### src/rtl/mem_stage_sb.sv
// Memory-access stage with a posted store buffer between execute and writeback.
// Stores retire into a small FIFO and drain in the background. Loads wait for same-word stores to drain first.
module mem_stage_sb #(
  parameter int XLEN     = 32,
  parameter int SB_DEPTH = 4,
  parameter int IID_W    = 64
) (
  input  logic                        clk,
  input  logic                        rst_n,
  input  logic                        in_valid,
  input  logic [IID_W-1:0]            in_inst_id,
  input  logic [1:0]                  in_mem_op,
  input  logic [1:0]                  in_mem_size,
  input  logic                        in_fence,
  input  logic [XLEN-1:0]             in_addr,
  input  logic [XLEN-1:0]             in_wdata,
  output logic                        stall,
  output logic                        wb_valid,
  output logic [IID_W-1:0]            wb_inst_id,
  output logic [XLEN-1:0]             wb_rdata,
  output logic                        dreq_valid,
  input  logic                        dreq_ready,
  output logic                        dreq_wen,
  output logic [XLEN-1:0]             dreq_addr,
  output logic [XLEN-1:0]             dreq_wdata,
  output logic [1:0]                  dreq_size,
  input  logic                        dresp_valid,
  input  logic [XLEN-1:0]             dresp_rdata,
  output logic [$clog2(SB_DEPTH):0]   sb_count,
  output logic                        sb_empty
);

  // state     | meaning
  // S_IDLE    | pick next transaction, loads before buffered stores
  // S_LD_REQ  | load request on the bus
  // S_LD_RESP | waiting for load data
  // S_ST_REQ  | head store entry on the bus
  localparam logic [1:0] S_IDLE    = 2'd0;
  localparam logic [1:0] S_LD_REQ  = 2'd1;
  localparam logic [1:0] S_LD_RESP = 2'd2;
  localparam logic [1:0] S_ST_REQ  = 2'd3;

  localparam int PW  = $clog2(SB_DEPTH);
  localparam int CW  = PW + 1;
  localparam int OFS = $clog2(XLEN / 8);

  logic [XLEN-1:0]  r_sb_addr [SB_DEPTH];
  logic [XLEN-1:0]  r_sb_data [SB_DEPTH];
  logic [1:0]       r_sb_size [SB_DEPTH];
  logic [PW-1:0]    r_wr_ptr;
  logic [PW-1:0]    r_rd_ptr;
  logic [CW-1:0]    r_count;
  logic [1:0]       r_state;
  logic [1:0]       w_state_nxt;
  logic             r_done;
  logic [IID_W-1:0] r_done_id;
  logic [XLEN-1:0]  r_ld_addr;
  logic [1:0]       r_ld_size;
  logic             r_ld_signed;
  logic [IID_W-1:0] r_ld_id;
  logic             r_wb_valid;
  logic [IID_W-1:0] r_wb_id;
  logic [XLEN-1:0]  r_wb_rdata;

  logic             w_done;
  logic             w_is_st;
  logic             w_is_ld;
  logic             w_full;
  logic             w_sb_empty;
  logic             w_fence_hold;
  logic             w_push;
  logic             w_pop;
  logic             w_issue_ld;
  logic             w_capture;
  logic             w_conflict;
  logic [PW-1:0]    w_rel;
  logic [XLEN-1:0]  w_mask;
  logic             w_sbit;
  logic [XLEN-1:0]  w_ext;

  // The done flag only applies while the same instruction id is still presented.
  assign w_done       = r_done && (r_done_id == in_inst_id);
  assign w_is_st      = in_valid && (in_mem_op == 2'd1) && !w_done;
  assign w_is_ld      = in_valid && in_mem_op[1] && !w_done;
  assign w_full       = (r_count == CW'(SB_DEPTH));
  assign w_sb_empty   = (r_count == '0) && (r_state != S_ST_REQ);
  assign w_fence_hold = in_valid && in_fence && !w_sb_empty;
  assign w_push       = w_is_st && !w_full && !w_fence_hold;
  assign w_pop        = (r_state == S_ST_REQ) && dreq_ready;
  assign w_issue_ld   = (r_state == S_IDLE) && w_is_ld && !w_conflict;
  assign w_capture    = (r_state == S_LD_RESP) && dresp_valid;

  assign stall = w_is_ld || (w_is_st && w_full) || w_fence_hold;

  always_comb begin
    w_conflict = 1'b0;
    w_rel      = '0;
    for (int i = 0; i < SB_DEPTH; i++) begin
      w_rel = PW'(i) - r_rd_ptr;
      if (({1'b0, w_rel} < r_count) &&
          (r_sb_addr[i][XLEN-1:OFS] == in_addr[XLEN-1:OFS]))
        w_conflict = 1'b1;
    end
  end

  always_comb begin
    w_state_nxt = r_state;
    case (r_state)
      S_IDLE: begin
        if (w_is_ld && !w_conflict) w_state_nxt = S_LD_REQ;
        else if (r_count != '0)     w_state_nxt = S_ST_REQ;
      end
      S_LD_REQ:  if (dreq_ready)  w_state_nxt = S_LD_RESP;
      S_LD_RESP: if (dresp_valid) w_state_nxt = S_IDLE;
      S_ST_REQ:  if (dreq_ready)  w_state_nxt = S_IDLE;
      default:                    w_state_nxt = S_IDLE;
    endcase
  end

  // Mask-and-fill extension; a full-width mask makes the access a pass-through.
  always_comb begin
    w_mask = '1;
    w_sbit = 1'b0;
    case (r_ld_size)
      2'd0: begin w_mask = XLEN'(8'hFF);         w_sbit = dresp_rdata[7];  end
      2'd1: begin w_mask = XLEN'(16'hFFFF);      w_sbit = dresp_rdata[15]; end
      2'd2: begin w_mask = XLEN'(32'hFFFF_FFFF); w_sbit = dresp_rdata[31]; end
      default: begin w_mask = '1;                w_sbit = 1'b0;            end
    endcase
    w_ext = (dresp_rdata & w_mask) | ((r_ld_signed && w_sbit) ? ~w_mask : '0);
  end

  always_ff @(posedge clk) begin
    if (w_push) begin
      r_sb_addr[r_wr_ptr] <= in_addr;
      r_sb_data[r_wr_ptr] <= in_wdata;
      r_sb_size[r_wr_ptr] <= in_mem_size;
    end
  end

  always_ff @(posedge clk or negedge rst_n) begin
    if (!rst_n) begin
      r_state     <= S_IDLE;
      r_wr_ptr    <= '0;
      r_rd_ptr    <= '0;
      r_count     <= '0;
      r_done      <= 1'b0;
      r_done_id   <= '0;
      r_ld_addr   <= '0;
      r_ld_size   <= '0;
      r_ld_signed <= 1'b0;
      r_ld_id     <= '0;
      r_wb_valid  <= 1'b0;
      r_wb_id     <= '0;
      r_wb_rdata  <= '0;
    end else begin
      r_state <= w_state_nxt;
      if (w_push) r_wr_ptr <= r_wr_ptr + PW'(1);
      if (w_pop)  r_rd_ptr <= r_rd_ptr + PW'(1);
      case ({w_push, w_pop})
        2'b10:   r_count <= r_count + CW'(1);
        2'b01:   r_count <= r_count - CW'(1);
        default: r_count <= r_count;
      endcase
      if (w_issue_ld) begin
        r_ld_addr   <= in_addr;
        r_ld_size   <= in_mem_size;
        r_ld_signed <= (in_mem_op == 2'd2);
        r_ld_id     <= in_inst_id;
      end
      if (w_capture) begin
        r_wb_rdata <= w_ext;
        r_done     <= 1'b1;
        r_done_id  <= r_ld_id;
      end else if (w_push) begin
        r_done     <= 1'b1;
        r_done_id  <= in_inst_id;
      end
      r_wb_valid <= in_valid && !stall;
      r_wb_id    <= in_inst_id;
    end
  end

  assign dreq_valid = (r_state == S_LD_REQ) || (r_state == S_ST_REQ);
  assign dreq_wen   = (r_state == S_ST_REQ);
  assign dreq_addr  = dreq_wen ? r_sb_addr[r_rd_ptr] : r_ld_addr;
  assign dreq_wdata = dreq_wen ? r_sb_data[r_rd_ptr] : '0;
  assign dreq_size  = dreq_wen ? r_sb_size[r_rd_ptr] : r_ld_size;

  assign wb_valid   = r_wb_valid;
  assign wb_inst_id = r_wb_id;
  assign wb_rdata   = r_wb_rdata;
  assign sb_count   = r_count;
  assign sb_empty   = w_sb_empty;

endmodule
### config.mk
export PLATFORM = ihp-sg13g2
export DESIGN_NAME = mem_stage_sb
export DESIGN_NICKNAME = d
export VERILOG_FILES = /design/src/rtl/mem_stage_sb.sv
export SDC_FILE = /design/constraint.sdc
export NUM_CORES = 1
export LEC_CHECK = 0
export BUFFER_PORTS_ARGS = -buffer_cell sg13g2_buf_2
export CAP_MARGIN = 10
export CELL_PAD_IN_SITES_DETAIL_PLACEMENT = 1
export CELL_PAD_IN_SITES_GLOBAL_PLACEMENT = 2
export CORE_ASPECT_RATIO = 0.8
export CORE_MARGIN = 20
export CORE_UTILIZATION = 45
export CTS_BUF_LIST = sg13g2_buf_2
export DETAILED_ROUTE_END_ITERATION = 10
export PLACE_DENSITY = 0.83
export REMOVE_ABC_BUFFERS = 1
export SETUP_SLACK_MARGIN = 0.4
export SYNTH_ARGS = -nofsm -noshare
export SYNTH_HDL_FRONTEND = slang
export SYNTH_SLANG_ARGS = --single-unit
### constraint.sdc
create_clock -name clk -period 5.04 [get_ports clk]
set_input_delay 1.008 -clock clk [delete_from_list [all_inputs] [get_ports clk]]
set_output_delay 1.008 -clock clk [all_outputs]
set_load 0.005 [all_outputs]
## Word-level counts from Yosys, hierarchy flattened

Memories as Yosys holds them, arrays and structs flattened.
Cells that the tools add are included.
W data, S select, Z words.

| storage, ports and cells | value |
|---|---|
| bits in registers | 270 |
| bits in writable memories | 264 |
| input bits | 170 |
| output and inout bits | 170 |
| memories kept | 3 |

Memory list:

| name | words | bits a word | rd ports | clocked after Yosys merged registers in | write ports | RTL line | RTL |
|---|---|---|---|---|---|---|---|
| r_sb_addr | 4 | 32 | 5 | 0 | 1 | 47 | `logic [XLEN-1:0] r_sb_addr [SB_DEPTH];` |
| r_sb_data | 4 | 32 | 1 | 0 | 1 | 48 | `logic [XLEN-1:0] r_sb_data [SB_DEPTH];` |
| r_sb_size | 4 | 2 | 1 | 0 | 1 | 49 | `logic [1:0] r_sb_size [SB_DEPTH];` |

| operators by class | value |
|---|---|
| $add $sub $neg | 8 |
| magnitude comparators | 4 |
| eq/ne operators | 20 |
| multiplexer cells | 23 |
| bitwise gates (word level) | 3 |
| reductions and logical operators | 38 |

Operators by type and width:

| cell | number |
|---|---|
| $mux W64 | 2 |
| $eq A30 B30 Y1 | 4 |
| $mux W32 | 3 |
| $eq A64 B64 Y1 | 1 |
| $pmux W32 S2 | 1 |
| $and A32 B32 Y32 | 1 |
| $not A32 Y32 | 1 |
| $or A32 B32 Y32 | 1 |
| $logic_and A1 B1 Y1 | 22 |
| $lt A2 B3 Y1 | 4 |
| $mux W2 | 6 |
| $eq A2 B2 Y1 const B | 5 |
| $eq A2 B1 Y1 const B | 4 |
| $mux W1 | 8 |
| $ne A2 B2 Y1 const B | 4 |
| $pmux W2 S4 | 1 |
| $logic_not A1 Y1 | 6 |
| $pmux W3 S2 | 1 |
| $add A2 B1 Y2 const B | 2 |
| $logic_not A2 Y1 | 2 |
| $reduce_and A4 Y1 | 1 |
| $reduce_bool A2 Y1 | 2 |
| $sub A1 B2 Y2 const A | 2 |
| $sub A2 B2 Y2 const A | 2 |
| other kinds (8) | 10 |

## Depth between registers and ports, before layout

| logic depth | value |
|---|---|
| depth after elaboration | 11 |
| mapped depth | 15 |
| depth with buffers taken out | 8 |

## Worst setup path after synthesis

No wires, ideal clock.

| timing path | value |
|---|---|
| kind | in2out |
| from | input in_inst_id[31] |
| to | output stall |
| arrival time | 1.872 ns |
| data required time | 4.032 ns |
| setup slack | 2.160 ns |
| stages | 7 |
| path buffers | 0 |
| cells stage by stage | xor2_1 -> nor4_2 -> nand4_1 -> nor4_2 -> nand2_1 -> a22oi_1 -> nor2_1 |

| between the ends | value |
|---|---|
| word-level cells in the longest chain between the ends | 7 |
| elaborated cells between the ends (all ways) | 8 |
| classes of those cells | eq/ne (1); reduce/logical (7) |

RTL lines:

| item | RTL line | RTL |
|---|---|---|
| start: declaration | 11 | `input logic [IID_W-1:0] in_inst_id,` |
| $eq A64 B64 Y1 (*) | 82 | `assign w_done = r_done && (r_done_id == in_inst_id);` |
| $logic_and A1 B1 Y1 (*) | 82 |  |
| $logic_not A1 Y1 (*) | 83, 84 |  |
| $logic_and A1 B1 Y1 | 83 | `assign w_is_st = in_valid && (in_mem_op == 2'd1) && !w_done;` |
| $logic_and A1 B1 Y1 | 93 | `assign stall = w_is_ld \|\| (w_is_st && w_full) \|\| w_fence_hold;` |
| $logic_or A1 B1 Y1 (*) (2 in a row) | 93 |  |
| end: declaration | 17 | `output logic stall,` |

Every way passes the cells marked *; elsewhere a longest branch is shown, timed or not.

## Worst setup path after layout

| timing path | value |
|---|---|
| from | register r_rd_ptr[1] |
| to | output dreq_wdata[24] |

| between the ends | value |
|---|---|
| word-level cells in the longest chain between the ends | 2 |

RTL lines:

| item | RTL line | RTL |
|---|---|---|
| start: declaration | 51 | `logic [PW-1:0] r_rd_ptr;` |
| start signal: assignment | 159 | `if (w_pop) r_rd_ptr <= r_rd_ptr + PW'(1);` |
| $mem_v2 Z4 W32 | n/a |  |
| $mux W32 | 187 | `assign dreq_wdata = dreq_wen ? r_sb_data[r_rd_ptr] : '0;` |
| end: declaration | 25 | `output logic [XLEN-1:0] dreq_wdata,` |

No other way between the ends.

==> flow_summary.toml <==
[status]
outcome = "finished, violations left"
violations = "max-fanout violations"

[final_layout]
design.final.nets = 2759
fill_cells = 6051
drive_above_1_share_pct = 20.3
diodes = 0
layout-area-overhead-vs-synth_pct = 13.1
final_design_area_no_fill_um2 = 52100
layout.cells.non_filler = 2642

[sta]
finalCritPeriodShare_pct = 71.9
report.final.setup_viol = 0
rsz_0062_raised_after_global_routing = "false"
timing.final.crit_period_ns = 3.63
hold_viol = 0
worst_hold_slack_ns = 0.305
max_slew.worst_pin.slew_ns = 0.438
post-route-worst-setup-slack_ns = 1.41
max_fanout_violation_count = 1
finalMaxSlewViolations = 0
achievable-frequency_mhz = 276
post_route_skew_ns = 0.0406
max_slew_margin_pct = 82.5

[synth]
post_synthesis_cell_area_um2 = 46100
synth_area_leaders = "dfrbpq_1 (57%), mux2_1 (21%), mux4_1 (5.5%), xor2_1 (4.5%), buf_16 (2.5%)"
synth_cell_type_count = 38
netlist_instances = 1750
synth_top_area_share_pct = 56.8
ys_seq_elements = 534
synth-warning-count = 1
synth_area_per_cell_um2 = 26.3
synthFlopType = "dfrbpq_1"
synth.largest_area_cell = "dfrbpq_1"
ys_seq_area_share_pct = 56.8

[clock_tree]
clkSinkCount = 534
ctsHtreeMaxLevel = 5
tritoncts.num_buffers = 175
cts_root_buf = "buf_2"
clk-insertion-delay-late_ns = 0.71
post_cts_resized = 0
holdBufCountCts = 0
cts-root-to-sink-buffers = 4
clkSlewWorstSetupHoldPaths_ns = 0.05
cts_tree = "done"
cts_post_setup_buffers_inserted = 0

[grt]
antenna_found_initial = 1
grt_first_pass_wirelength_um = 141000
grt_start_max_net_pins = 17
global_route_usage_over_all_layers_pct = 9.32
grt_remaining_overflow = 0
vias_in_the_first_global_route = 18000

[flow_run]
max-cap-violations = 0

[floorplan]
die_area_um2 = 130000
core_area_um2 = 99900
chip_height_um = 326
ios = 340
std_cell_rows = 74
dieWidth_um = 398
initial_core_util_pct = 46.1
tap_cells = 0

[min_path]
whs_endpoint = "wb_rdata[29]$_DFFE_PN0P_"
timing.hold.worst.start = "wb_rdata[29]$_DFFE_PN0P_"
worstHoldPathCells = 2
holdCritPathClass = "register to register"

[place]
placed_cell_count = 2412
port-buffer-count = 339
globalplace.congestion = 0.509
dpl-instance-area_um2 = 50200
final_hpwl_dp_um = 71800
place_ws_ns = 1.11

[detailed_routing]
detail_route.wl_per_cell_um = 35.6
maxUsedRoutingLayer = "Metal5"
route.detailed.vias_per_inst = 5.96
drt-initial-drc-count = 604
drc_errors = 0
metal3RoutedLength_um = 39500
metal4RoutedLength_um = 772
finalWirelength_um = 94200
antenna_left = 0
vias = 15700
detail_route.wirelength.metal2_um = 53900
drt_first_pass_iters = 6

[worst_setup_path]
critical_path.n_buffers_inverters = 5
r2r_cells = 11
timing.critical_path.max_delay_family = "buffers and inverters"
reg2reg_slack_ns = 2.07
worst_path_largest_cell_delay_ns = 0.39
critPathMostFrequentCell = "buf_1"
worstSetupStartpointType = "register"
critical_path_arrival_ns = 2.62
required_ns = 4.03
crit_path_cell_trace = "buf_1 -> buf_1 -> buf_1 -> buf_1 -> mux4_1 -> and2_1 -> buf_2"
worst_path_max_delay_cell = "buf_1"
critical_path.endpoint_type = "output port"
critPathMaxFanout = 8
worstSetupPathType = "register to output port"
reg2reg_launch_point = "r_done_id[3]$_DFFE_PN0P_"
timing.rr.end = "r_done_id[14]$_DFFE_PN0P_"

[power]
p_total_mw = 14.7
power_density_nw_per_um2 = 282
vdd.ir_drop.worst_mv = 6.03
p_leak_nw = 3080
cell families (layout without fill, tap and decap cells):
logic type	after synthesis	count (layout)	share of synthesized area, %
mux	602	602	26.6
xor+xnor	167	167	5.26
compound gates	65	65	1.53
buf+inv	175	804	5.48
flops	534	534	56.8
simple gates	206	206	4.33
other cells	1	264	0.0158
synthesized netlist by cell type, drive strengths merged (13+ instances only):
cell type / n
nand4: 13
a22oi: 20
and2: 35
buf: 142
xor2: 143
nand2: 28
dfrbpq: 534
nor2b: 37
nor4: 48
mux2: 536
xnor2: 24
inv: 33
o21ai: 16
mux4: 66
cell type report:
| cell class | instances | area (um^2) | area share, % |
|---|---|---|---|
| clock inverter | 53 | 303 | 0.582 |
| tie | 264 | 1920 | 3.68 |
| sequential | 534 | 26200 | 50.2 |
| inverter | 33 | 180 | 0.345 |
| multi-input combinational | 1040 | 17400 | 33.3 |
| timing repair buffer | 541 | 4550 | 8.74 |
| clock buffer | 177 | 1610 | 3.08 |
worst register-to-register path, stage delays in order (launching register included):
cell and delay (ns):
dfrbpq_1 0.20, xor2_1 0.11, nor4_1 0.24, nand4_1 0.33, nor4_2 0.37, a21o_2 0.23
buf_1 0.25, buf_1 0.24, buf_1 0.24, buf_1 0.27, mux2_1 0.22, mux2_1 0.13
state kept, by name, indices dropped and copies added, names as in the netlist, 3 cells and up:
signal / cells
sb_count: 3
r_sb_size: 8
wb_inst_id: 64
r_sb_addr: 128
r_sb_data: 128
r_ld_addr: 32
wb_rdata: 32
r_done_id: 64
r_ld_id: 64
cells in the final DEF, fill, tap and decap left out, types with 2 or more instances in the layout:
master,count
mux2_1,536
dfrbpq_1,534
buf_2,519
tiehi,264
buf_1,198
xor2_1,143
inv_1,80
mux4_1,66
nor4_1,46
nor2b_1,37
and2_1,35
nand2_1,27
xnor2_1,24
a22oi_1,20
o21ai_1,16
nand4_1,13
nor2_1,11
a21oi_1,11
a21o_1,9
nand2b_1,8
a221oi_1,7
nand3_1,7
inv_2,5
nor3_1,4
nor3_2,3
or2_1,3
and4_1,3
nor4_2,2
and3_2,2
how the worst max path moves through the flow:
stage / to / from / slack (ns) / cells past startpoint
finish: dreq_wdata[24] / r_rd_ptr[1]$_DFFE_PN0P_ / 1.41 / 7
floorplan: r_ld_addr[0]$_DFFE_PN0P_ / r_rd_ptr[1]$_DFFE_PN0P_ / -1.31 / 6
CTS: dreq_wdata[23] / r_rd_ptr[1]$_DFFE_PN0P_ / 1.31 / 7
global placement: r_done_id[0]$_DFFE_PN0P_ / in_inst_id[3] / 1.20 / 12
detailed placement: r_done_id[14]$_DFFE_PN0P_ / in_inst_id[3] / 1.11 / 12
global route: dreq_wdata[23] / r_rd_ptr[1]$_DFFE_PN0P_ / 1.11 / 7
report_power, final:
| part | internal (mW) | switching [mW] |
|---|---|---|
| sequential | 8.11 | 0.739 |
| combinational | 2.47 | 1.54 |
| clock | 0.729 | 1.12 |
stage by stage:
stage | utilization [%] | TNS [ns]
after floorplan | - | -130.37
after global placement | 50.2 | 0
after detailed placement | 50.2 | 0
after CTS | 52.1 | 0
after global routing | 52.1 | 0
final | 52.1 | 0
layer usage:
layer | up-vias | global-route usage [%]
Metal1 | 8161 | -
Metal2 | 7475 | 23.8
Metal3 | 110 | 14.3
Metal4 | 2 | 0.0808
Metal5 | - | 0
No activity file was read; power rests on OpenSTA's default activity.
